File: src/rtl/pipe_stall_ctrl.sv
// Stall/flush sequencer for the F/D/E/M/W pipeline registers: combines decode hazards,
// a multiply/divide busy window and CP0 exceptions into PC/D/E controls plus a stall counter.
module pipe_stall_ctrl #(
  parameter int MULT_CYCLES = 5,
  parameter int DIV_CYCLES  = 10,
  parameter int CNT_W       = 4
) (
  input  logic        clk,
  input  logic        reset,
  input  logic        lu_hazard,
  input  logic        d_is_md,
  input  logic        e_md_start,
  input  logic        e_md_is_div,
  input  logic        exc_req,
  output logic        pc_we,
  output logic        d_we,
  output logic        e_clr,
  output logic        md_start,
  output logic        md_busy,
  output logic        stall,
  output logic [31:0] stall_cnt
);

  typedef enum logic {
    IDLE = 1'b0,
    BUSY = 1'b1
  } state_t;

  localparam logic [CNT_W-1:0] MULT_LOAD = CNT_W'(MULT_CYCLES);
  localparam logic [CNT_W-1:0] DIV_LOAD  = CNT_W'(DIV_CYCLES);
  localparam logic [CNT_W-1:0] CNT_ONE   = CNT_W'(1);

  state_t           state, state_n;
  logic [CNT_W-1:0] cnt, cnt_n;

  // An exception flushes the E-stage instruction, so its MDU operation must never launch.
  assign md_start = e_md_start & ~exc_req;

  // NOTE: sequential state uses non-blocking assignments so every flop samples pre-edge values.
  always_ff @(posedge clk or posedge reset) begin
    if (reset) begin
      state <= IDLE;
      cnt   <= '0;
    end else begin
      state <= state_n;
      cnt   <= cnt_n;
    end
  end

  // NOTE: next-state values are defaulted first so no path leaves them unassigned (no latch).
  always_comb begin
    state_n = state;
    cnt_n   = cnt;
    case (state)
      IDLE: begin
        if (md_start) begin
          state_n = BUSY;
          cnt_n   = e_md_is_div ? DIV_LOAD : MULT_LOAD;
        end
      end
      BUSY: begin
        // A running operation belongs to an older committed instruction: exc_req and
        // stray start strobes leave it alone.
        if (cnt == CNT_ONE) begin
          state_n = IDLE;
          cnt_n   = '0;
        end else begin
          cnt_n = cnt - CNT_ONE;
        end
      end
      default: begin
        state_n = IDLE;
        cnt_n   = '0;
      end
    endcase
  end

  assign md_busy = (state == BUSY);

  // The e_md_start term covers the start cycle, before md_busy has been registered.
  assign stall = ~exc_req & (lu_hazard | (d_is_md & (md_busy | e_md_start)));

  // During an exception stall is 0, so the PC loads the handler and nothing is cleared here.
  assign pc_we = ~stall;
  assign d_we  = ~stall;
  assign e_clr = stall;

  always_ff @(posedge clk or posedge reset) begin
    if (reset) begin
      stall_cnt <= '0;
    end else if (stall) begin
      stall_cnt <= stall_cnt + 32'd1;
    end
  end

endmodule

File: config.mk
export PLATFORM = ihp-sg13g2
export DESIGN_NAME = pipe_stall_ctrl
export DESIGN_NICKNAME = d
export VERILOG_FILES = /design/src/rtl/pipe_stall_ctrl.sv
export SDC_FILE = /design/constraint.sdc
export NUM_CORES = 1
export LEC_CHECK = 0
export ABC_AREA = 1
export ABC_CLOCK_PERIOD_IN_PS = 3100
export BUFFER_PORTS_ARGS = -buffer_cell sg13g2_buf_1
export CAP_MARGIN = 10
export CORE_AREA = 25 25 125 128
export DETAILED_ROUTE_END_ITERATION = 7
export DIE_AREA = 0 0 150 153
export SLEW_MARGIN = 20
export SYNTH_ARGS = -nofsm -noshare
export SYNTH_HDL_FRONTEND = slang
export SYNTH_SLANG_ARGS = --single-unit
File: constraint.sdc
create_clock -name clk -period 3.1 [get_ports clk]
set_input_delay 0.155 -clock clk [delete_from_list [all_inputs] [get_ports clk]]
set_output_delay 0.155 -clock clk [all_outputs]
set_load 0.02 [all_outputs]
; Word level (Yosys, flattened, before mapping)
; Cells that the tools add are included.
[totals]
reg_bits = 37
input_bits = 7
out_inout_bits = 38
word_cells = 22
[classes]
add_sub_neg = 2
n_eq_ne = 2
muxes = 7
n_bitwise = 8
[ops]
columns = op, n
row1 = $add 32x1->32 const B, 1
row2 = $mux 4, 3
row3 = $pmux 4 s2, 1
row4 = $eq 4x1->1 const B, 1
row5 = $sub 4x1->4 const B, 1
row6 = $and 1x1->1, 3
row7 = $not 1->1, 3
row8 = $mux 1, 2
row9 = $ne 2x2->1 const B, 1
row10 = $or 1x1->1, 2
row11 = $pmux 1 s2, 1

; Longest topological paths before layout
; Gate-level depths: netlist of run 1.
[logic_depth]
word_depth = 5
mapped_depth = 11
ltp_nobuf = 11

; Worst setup path after synthesis of run 1
; No wires, ideal clock.
[synth_timing]
path_type = reg-to-reg
start = register state (netlist: md_busy)
end = register stall_cnt[16]
setup_ns = 0.125
arrival_time_ns = 1.370
required_time_ns = 2.975
setup_slack_ns = 1.606
path_stages_with_launch = 9
path_buffers = 0
synth_period_minus_slack_ns = 1.494
cell_sequence = dfrbpq_1 -> o21ai_1 -> nand2b_1 -> nand2_1 -> inv_1 -> nand2_1 -> nor3_1 -> nand2_1 -> xnor2_1
[synth_between]
elab_chain_len = 4
[synth_rtl]
columns = item, line
row1 = from (decl), 33  ; state_t state, state_n;
row2 = from (signal assigned), 45  ; state <= state_n;
row3 = $or 1x1->1, 81  ; assign stall = ~exc_req & (lu_hazard | (d_is_md & (md_busy | e_md_start)));
row4 = $and 1x1->1, 81
row5 = $or 1x1->1, 81
row6 = $and 1x1->1, 81
row7 = named net e_clr, 17  ; output logic e_clr,
row8 = to (signal assigned), 92  ; stall_cnt <= stall_cnt + 32'd1;
row9 = to (decl), 21  ; output logic [31:0] stall_cnt
; The timed path passes the listed nets, and every way through them passes these cells.
; A chain may end at the register's enable or synchronous reset.

; Worst setup path in the final report of run 1
[layout_timing]
start = register stall_cnt[3]
end = register stall_cnt[31]
[layout_between]
elab_chain_len = 1
[layout_rtl]
columns = item, line
row1 = $add 32x1->32, 92
; No other way between the ends.

==> metrics, run 1 <==
status finished clean; number of max-fanout violations in the final report 0; detailed-route vias per instance approximately 5.2; required time of the critical path approximately 3.2 ns; first-pass iteration count of the detailed router 4; CORE AREA approximately 0.0098 mm^2; number of setup violations in the final report 0; transition at the pin with the smallest max-transition slack 0.280 ns; fin. max-slew vios 0; number of synthesized register bits 37; register clock-pin slew on the reported worst setup and hold paths 0.04 ns; Tightest Hold Check Type in2async; Clock Skews 0.00513 ns; signed area change from the synthesized netlist to the final layout 15.8%; syn avg cell area about 18 um^2; total gr overflow 0; vias after detailed routing between 1000 and 1500; share of the clock period used by the worst path a little over half; initial core utilization roughly a third; maximum fanout along the worst path 5; power density normalized to cell area between 300 and 400 mW/mm^2; signal arrival time at the worst endpoint about 1.8 ns; detailed placer's ending HPWL 4500 um; Fin Hold WS approximately 0.13 ns; post-synth net total about 180; netlist area before placement about 0.0031 mm^2; CTS Hold Bufs 0; initial detailed-routing violation count 95; vias in the first global route between 1000 and 1500; Inserted Clock Buffers 9; height of the die 153 um; clock tree from TritonCTS built; Die Span X 150 um; register area share after synthesis 58.0%; share of post-route cells with drive strength above 1 8.47%; Warnings, synthesis 1; pin count of the biggest net entering global routing 9; endpoints failing hold 0; Clk Tree Root Cell buf_4; CTS max path bufs 2; type of element launching the critical path register; max-cap viol count 0; final routed wirelength across all metal layers ~5600 um; leakage power total between 0.3 and 0.4 uW; Residual DRC 0; unrepaired setup endpoints after global routing no; number of antenna violations at the first check in global routing 0; aggregate global-route resource usage under 10%; Placed Cells 224; Top-Level Pins 45; Tapcells 0; number of standard cells in the layout, taps in and fillers out around 240; critical path type reg2reg; first-pass GRT wire length roughly 8900 um; area enclosed by the die boundary approximately 0.023 mm^2; post_cts resized 0; setup total negative slack 0 ns; min Tclk post-route ~1.6 ns; master of the slowest instance on the critical path nand4_1; number of standard cells after synthesis 176; CP max stage delay around 0.3 ns; Slew headroom between 80% and 90%; most instantiated flip-flop cell in the synthesis netlist dfrbpq_1; number of buffers inserted by port buffering 44; number of nets in the layout between 200 and 250; fmax a little over 600 MHz; CTS H-tree depth 3; clk sink count 37; number of diodes added for antenna fixing 0; worst voltage drop across the vdd grid just under 0.004 V; final weighted congestion of routability-driven global placement between 0.5 and 0.6; post-route antenna net violation count 0; number of rows in the core area 26; # Post-CTS Setup Buffers 0; clock latency on the worst-skew pair between 0.2 and 0.25 ns; number of distinct library cells after synthesis 20; cell-by-cell trace of the critical path nand2_2 > nor2_2 > nand2_2 > nor2_2 > nand4_1 > nor3_2 > nand4_1 > nor2_1 > nand3_1 > nand2_1 > nand2_1; overall power of the completed layout 1200 uW; endpoint type of the worst setup path register; routed wire length per instance ~24 um
-- metal layers --
metal | track usage (%) | wire length (um) | vias to the layer above
Metal3 | 5.86 | 2510 | 9
Metal4 | 0 | 58 | 0
Metal5 | 0 | 0 | -
Metal2 | 9.10 | 3060 | 510
Metal1 | - | - | 702
-- worst max-delay path: cells and delay by family, from the launching register on --
family / cells / cell delay (ns)
flip-flops: 1 / 0.23
AND/OR/NAND/NOR: 11 / 1.32
-- final cells by class --
| class | count | area (um^2) |
|---|---|---|
| Sequential cell | 37 | 1810 |
| Clock inverter | 3 | 16.3 |
| Fill cell | 646 | 6140 |
| Clock buffer | 9 | 131 |
| Inverter | 21 | 114 |
| Timing Repair Buffer | 50 | 363 |
| Multi-Input combinational cell | 116 | 1180 |
-- metrics by stage --
step	cell area (um^2)	utilization [%]	setup WS, ns
global placement	3470	35.6	1.45
finish	3620	37.1	1.46
floorplan	3130	-	1.61
global route	3620	37.1	1.18
CTS	3620	37.1	1.42
detailed placement	3470	35.6	1.45
-- where the power goes --
| group | total, uW | internal [uW] | switching [uW] |
|---|---|---|---|
| combinational | 183 | 77.6 | 106 |
| sequential | 793 | 741 | 52.0 |
| clock | 222 | 109 | 112 |
| total | 1200 | 927 | 270 |
-- Yosys cell counts, types with 5 or more instances --
cell type	number	area share, %
o21ai_1	6	1.7
nand2b_1	5	1.5
nand2_2	5	1.7
xnor2_1	20	9.3
nor2b_1	8	2.3
nor3_1	6	1.7
inv_1	21	3.7
nand2_1	21	4.9
dfrbpq_1	37	58
nand3_1	9	2.6
nor2_1	14	3.3
xor2_1	8	3.7
-- final timing paths --
| check | to | startpoint | cells after the start | slack [ns] |
|---|---|---|---|---|
| worst max-delay path | stall_cnt[31] | stall_cnt[3] | 11 | 1.46 |
| worst min-delay path | cnt[3] | reset | 2 | 0.13 |
| worst max register to register | stall_cnt[31] | stall_cnt[3] | 11 | 1.46 |
| worst min register to register | stall_cnt[30] | stall_cnt[30] | 1 | 0.29 |
| max in group asynchronous | stall_cnt[28] | reset | 5 | 2.20 |
| min in group clk | cnt[0] | exc_req | 3 | 0.18 |
-- cells in the final DEF (no fill, tap or decap) --
cell / n
nand2_2: 5
inv_1: 24
nand2_1: 21
a21o_1: 1
nor2_2: 3
nand2b_1: 5
a21oi_1: 3
dfrbpq_1: 37
nor3_2: 2
nor2b_1: 8
and2_1: 1
buf_4: 9
nand4_1: 3
o21ai_1: 6
nor2_1: 14
buf_1: 50
nand3_1: 9
xor2_1: 8
xnor2_1: 20
nand2b_2: 1
nor3_1: 6
-- flip-flops by register name (all words and copies together) (netlist names) --
register   cells
cnt            4
md_busy        1
stall_cnt     32
-- kinds of logic (layout without fill, tap and decap cells) --
| kind of cell | after synthesis | count (layout) | share of synthesized area, % |
|---|---|---|---|
| AO/OA/AOI/OAI | 10 | 10 | 3.02 |
| XOR/XNOR | 28 | 28 | 13.0 |
| AND/OR/NAND/NOR | 78 | 78 | 21.9 |
| flip-flops | 37 | 37 | 58.0 |
| buffers and inverters | 23 | 83 | 4.12 |
No activity file was read; power rests on OpenSTA's default activity.
==> run 2, diff against run 1 <==
- ABC_CLOCK_PERIOD_IN_PS: 3100 -> 1500
- clock period: 3.1 -> 1.5 ns (I/O delays scaled with it)
==> metrics, run 2 (synthesis gave the netlist of run 1 again) <==
status finished clean (unchanged); initial detailed-routing violation count 72 (was 95); Worst Min Path Start exc_req; Top-Level Pins 45 (unchanged); transition at the pin with the smallest max-transition slack 0.228 ns (was 0.280 ns); Slew headroom 90.9% (was 88.8%); first-pass iteration count of the detailed router 4 (unchanged); vias after detailed routing 1301 (was 1221); Tapcells 0 (unchanged); detailed-route vias per instance 5.27 (was 5.17); R2R Setup Slk 0.12 ns (was 1.46 ns); share of the clock period used by the worst path 91.9% (was 52.8%); number of buffers inserted by port buffering 44 (unchanged); most frequent cells in the layout buf_1 (58), dfrbpq_1 (34), inv_1 (24) (was buf_1 (50), dfrbpq_1 (37), inv_1 (24)); worst voltage drop across the vdd grid 0.00423 V (was 0.00389 V); share of post-route cells with drive strength above 1 11.3% (was 8.47%); endpoints failing hold 0 (unchanged); vias in the first global route 1375 (was 1345); CTS H-tree depth 3 (unchanged); Clk Tree Root Cell buf_4 (unchanged); largest reg by FF count stall_cnt (unchanged); routed wire length per instance 23.2 um (was 23.9 um); worst setup margin 0.121 ns (was 1.46 ns); number of rows in the core area 26 (unchanged); Residual DRC 0 (unchanged); setup total negative slack 0 ns (unchanged); maximum fanout along the worst path 4 (was 5); Die Span X 150 um (unchanged); Largest register FFs 32 (unchanged); leakage power total 0.387 uW (was 0.393 uW); fin. max-slew vios 0 (unchanged); number of diodes added for antenna fixing 0 (unchanged); CTS max path bufs 2 (unchanged); master of the slowest instance on the critical path dfrbpq_1 (was nand4_1); most common cell after layout, fill and taps aside buf_1 (unchanged); height of the die 153 um (unchanged); CP max stage delay 0.23 ns (was 0.30 ns); number of setup violations in the final report 0 (unchanged); clock tree from TritonCTS built (unchanged); post-route antenna net violation count 0 (unchanged); signed area change from the synthesized netlist to the final layout 19.0% (was 15.8%); power density normalized to cell area 670 mW/mm^2 (was 331 mW/mm^2); Inserted Clock Buffers 9 (unchanged); signal arrival time at the worst endpoint 1.49 ns (was 1.76 ns); Post-Layout Inst Area 0.00372 mm^2 (was 0.00362 mm^2); final weighted congestion of routability-driven global placement 0.509 (was 0.502); pin count of the biggest net entering global routing 9 (unchanged); endpoint type of the worst setup path register (unchanged); fin util 38.1% (was 37.1%); Tightest Hold Check Type in2reg (was in2async); cell area reported after detailed placement 0.00353 mm^2 (was 0.00347 mm^2); Clock Skews 0.00552 ns (was 0.00513 ns); clk sink count 37 (unchanged); number of max-fanout violations in the final report 0 (unchanged); clock latency on the worst-skew pair 0.23 ns (about the same); fmax 725 MHz (was 610 MHz); register clock-pin slew on the reported worst setup and hold paths 0.04 ns (about the same); aggregate global-route resource usage 3.70% (was 3.66%); CORE AREA 0.00977 mm^2 (unchanged); min Tclk post-route 1.38 ns (was 1.64 ns); critical path type reg2reg (unchanged); launch point of the worst reg-to-reg path stall_cnt[7] (was stall_cnt[3]); number of nets in the layout 253 (was 242); detailed placer's ending HPWL 4690 um (was 4500 um); area enclosed by the die boundary 0.0230 mm^2 (unchanged); max-cap viol count 0 (unchanged); number of antenna violations at the first check in global routing 0 (unchanged); initial core utilization 32.0% (unchanged); Fin Hold WS 0.101 ns (was 0.135 ns); Post-Place Setup Slack 0.0259 ns (was 1.45 ns); Setup crit start stall_cnt[7] (was stall_cnt[3]); final routed wirelength across all metal layers 5730 um (was 5630 um); total gr overflow 0 (unchanged); required time of the critical path 1.61 ns (was 3.22 ns); cell-by-cell trace of the critical path nand2_2 > nor2_1 > nand2b_2 > nor2_2 > nand4_1 > buf_2 > nor3_2 > nand4_1 > buf_2 > buf_1 > nor2b_1 > xor2_1 (was nand2_2 > nor2_2 > nand2_2 > nor2_2 > nand4_1 > nor3_2 > nand4_1 > nor2_1 > nand3_1 > nand2_1 > nand2_1); first-pass GRT wire length 8980 um (was 8920 um); type of element launching the critical path register (unchanged)
run 2: cell count changes in the layout (fill, tap and decap cells not counted):
cell / before / now
buf_1: 50 / 58
nand2_2: 5 / 6
buf_2: 0 / 3
nand2_1: 21 / 20
dfrbpq_2: 0 / 3
nor2_2: 3 / 4
dfrbpq_1: 37 / 34
nor2_1: 14 / 13
run 2: area by class of cell:
class | instances | area (um^2)
multi-input combinational | 116 | 1190
clock buffer | 9 | 131
fill | 651 | 6050
timing repair buffer | 61 | 448
inverter | 21 | 114
clock inverter | 3 | 16.3
sequential | 37 | 1820
run 2: report_power, final:
part           switching (uW)  internal [uW]
clock                     224            225
sequential               84.5           1530
combinational             249            174
run 2: critical path, delay by kind of cell, from the launching register on:
kind | cells | cell delay (ns)
xor gates and xnor gates | 1 | 0.10
and+or+nand+nor | 8 | 0.63
buffers and inverters | 3 | 0.29
DFF | 1 | 0.23
run 2: metrics by stage:
step | total power (uW) | instances
2_1_floorplan | 1910 | 176
3_3_place_gp | 2060 | 231
3_5_place_dp | 2060 | 231
4_1_cts | 2510 | 243
5_1_grt | 2620 | 247
6_report | 2490 | 247
run 2: what timing repair did:
action | 4_1_cts | 5_1_grt
setup buffers | 0 | 4
setup endpoints to repair | 0 | 12
hold buffers | 0 | 0
gates resized for setup | 0 | 6
run 2: layer usage:
layer,vias to the layer above,wire (um),GRT usage (%),part of all wire (%)
Metal2,575,3100,9.00,54
Metal5,-,0,0,0
Metal1,720,-,-,-
Metal3,6,2610,6.08,46
Metal4,0,21,0,0.37
run 2: path summary, 6_finish.rpt:
| path | end | cells after the start |
|---|---|---|
| setup reg to reg | stall_cnt[30] | 12 |
| min in group asynchronous | stall_cnt[10] | 2 |
| setup / recovery | stall_cnt[30] | 12 |
| max in group asynchronous | stall_cnt[21] | 4 |
| hold / removal | cnt[0] | 3 |
| hold reg to reg | stall_cnt[24] | 1 |
==> run 3, diff against run 2 <==
- SETUP_SLACK_MARGIN: default -> 0.2
==> metrics, run 3 (synthesis gave the netlist of run 1 again) <==
number of nets in the layout 272 (was 253); Fin Hold WS 0.106 ns (was 0.101 ns); pin count of the biggest net entering global routing 9 (unchanged); detailed-route vias per instance 4.96 (was 5.27); number of antenna violations at the first check in global routing 0 (unchanged); max-cap viol count 0 (unchanged); share of total power in sequential cells 62.7% (was 65.0%); CTS Hold Bufs 0 (unchanged); height of the die 153 um (unchanged); Largest register FFs 32 (unchanged); detailed placer's ending HPWL 4590 um (was 4690 um); largest reg by FF count stall_cnt (unchanged); launch point of the worst reg-to-reg path stall_cnt[7] (unchanged); path length in cells of the critical path 11 (was 12); final weighted congestion of routability-driven global placement 0.512 (was 0.509); Register Area 0.00184 mm^2 (was 0.00182 mm^2); endpoint type of the worst setup path register (unchanged); share of post-route cells with drive strength above 1 18.1% (was 11.3%); worst reg-to-reg path cell count 11 (was 12); vias in the first global route 1434 (was 1375); CTS max path bufs 2 (unchanged); first-pass iteration count of the detailed router 4 (unchanged); clock network fraction of total power 18.7% (was 18.0%); type of element launching the critical path register (unchanged); Clock Skews 0.00397 ns (was 0.00552 ns); Die Span X 150 um (unchanged); CORE AREA 0.00977 mm^2 (unchanged); setup total negative slack 0 ns (unchanged); number of buffers inserted by port buffering 44 (unchanged); status finished clean (unchanged); endpoint with the worst hold slack cnt[0] (unchanged); R2R Setup Slk 0.18 ns (was 0.12 ns); aggregate global-route resource usage 3.71% (was 3.70%); most frequent cells in the layout buf_1 (81), inv_1 (23), dfrbpq_1 (23) (was buf_1 (58), dfrbpq_1 (34), inv_1 (24)); worst voltage drop across the vdd grid 0.00932 V (was 0.00423 V); fin. max-slew vios 0 (unchanged); maximum fanout along the worst path 4 (unchanged); Cells on Worst Hold Path 3 (unchanged); Worst Min Path Start exc_req (unchanged); Inserted Clock Buffers 9 (unchanged); initial core utilization 32.0% (unchanged); min Tclk post-route 1.32 ns (was 1.38 ns); Post-Layout Inst Area 0.00394 mm^2 (was 0.00372 mm^2); signed area change from the synthesized netlist to the final layout 26.2% (was 19.0%); Clk Tree Root Cell buf_4 (unchanged); Tapcells 0 (unchanged); category of cells accounting for the largest share of critical-path delay simple AND/OR/NAND/NOR gates (unchanged); Worst Path Buf+Inv 1 (was 3); Tightest Hold Check Type in2reg (unchanged); critical path type reg2reg (unchanged); cell-by-cell trace of the critical path nand2_2 > nor2_2 > nand2b_2 > nor2_2 > nand4_1 > nor3_2 > nand4_1 > buf_2 > nor3_2 > nand3_1 > nand2_1 (was nand2_2 > nor2_1 > nand2b_2 > nor2_2 > nand4_1 > buf_2 > nor3_2 > nand4_1 > buf_2 > buf_1 > nor2b_1 > xor2_1); share of the clock period used by the worst path 87.8% (was 91.9%); r2r endpoint stall_cnt[31] (was stall_cnt[30]); combinational share of power 18.5% (was 17.0%); area enclosed by the die boundary 0.0230 mm^2 (unchanged); routed wire length per instance 21.9 um (was 23.2 um); endpoints failing hold 0 (unchanged); signal arrival time at the worst endpoint 1.42 ns (was 1.49 ns); fill cell instance count of the final layout 645 (was 651); cell area reported after detailed placement 0.00353 mm^2 (about the same); most common cell after layout, fill and taps aside buf_1 (unchanged); CTS H-tree depth 3 (unchanged); Pint 2000 uW (was 1930 uW); number of diodes added for antenna fixing 0 (unchanged); leakage power total 0.373 uW (was 0.387 uW); Top-Level Pins 45 (unchanged); total gr overflow 0 (unchanged); power density normalized to cell area 653 mW/mm^2 (was 670 mW/mm^2); clock tree from TritonCTS built (unchanged); CP max stage delay 0.19 ns (was 0.23 ns); number of rows in the core area 26 (unchanged); first-pass GRT wire length 9040 um (was 8980 um); combined area of the multi-input logic cells 0.00123 mm^2 (was 0.00119 mm^2); final routed wirelength across all metal layers 5920 um (was 5730 um); initial detailed-routing violation count 71 (was 72); Residual DRC 0 (unchanged); clk sink count 37 (unchanged); transition at the pin with the smallest max-transition slack 0.239 ns (was 0.228 ns); master of the slowest instance on the critical path dfrbpq_2 (was dfrbpq_1); clock latency on the worst-skew pair 0.23 ns (about the same); net switching power of the design 575 uW (was 557 uW); unrepaired setup endpoints after global routing yes; register clock-pin slew on the reported worst setup and hold paths 0.04 ns (about the same); required time of the critical path 1.61 ns (about the same); net switching share of the total power 22.3% (was 22.4%); post-route antenna net violation count 0 (unchanged); Slew headroom 90.5% (was 90.9%); fmax 760 MHz (was 725 MHz); number of max-fanout violations in the final report 0 (unchanged); number of setup violations in the final report 0 (unchanged); vias after detailed routing 1338 (was 1301)
run 3: area by class of cell:
cell class / instances / share of cell area, %
Sequential cell: 37 / 46.6
Multi-Input combinational cell: 116 / 31.1
Timing Repair Buffer: 80 / 14.9
Clock buffer: 13 / 4.05
Inverter: 21 / 2.94
Clock inverter: 3 / 0.414
run 3: worst max-delay path by stage:
stage | endpoint | slack [ns] | start
global placement | stall_cnt[31] | 0.09 | stall_cnt[15]
global route | stall_cnt[31] | 0.07 | stall_cnt[5]
detailed placement | stall_cnt[31] | 0.04 | stall_cnt[1]
CTS | stall_cnt[31] | 0.18 | stall_cnt[4]
floorplan | stall_cnt[31] | 0.09 | stall_cnt[1]
finish | stall_cnt[31] | 0.18 | stall_cnt[7]
run 3: power groups by stage:
stage               registers, uW  logic, uW  clock network, uW
floorplan                    1710        221                  0
CTS                          1620        479                505
finish                       1610        477                482
global placement             1660        411                  0
detailed placement           1670        409                  0
global route                 1630        538                545
run 3: repair_timing:
action                     in CTS  in global routing
pin swaps                       9                  6
setup buffers                  17                  9
resized for setup               7                  5
setup endpoints to repair       8                 14
run 3: worst register-to-register path: cells and delay by family (launching register included):
kind | cells | stage delay (ns)
buffers and inverters | 1 | 0.12
DFF | 1 | 0.19
and+or+nand+nor | 10 | 0.89
run 3: per-stage QoR:
| stage | power [uW] | util, % | cells | setup slack (ns) |
|---|---|---|---|---|
| finish | 2570 | 40.4 | 270 | 0.184 |
| global route | 2710 | 40.4 | 270 | 0.0681 |
| CTS | 2600 | 39.5 | 261 | 0.182 |
| detailed placement | 2080 | 36.2 | 228 | 0.0365 |
| global placement | 2070 | 36.2 | 228 | 0.0908 |
| floorplan | 1930 | - | 176 | 0.0865 |
run 3: layer usage:
layer	routed length [um]	track usage (%)	up-vias
Metal4	67	0	0
Metal5	0	0	-
Metal3	2770	6.12	14
Metal2	3080	8.96	557
Metal1	-	-	767
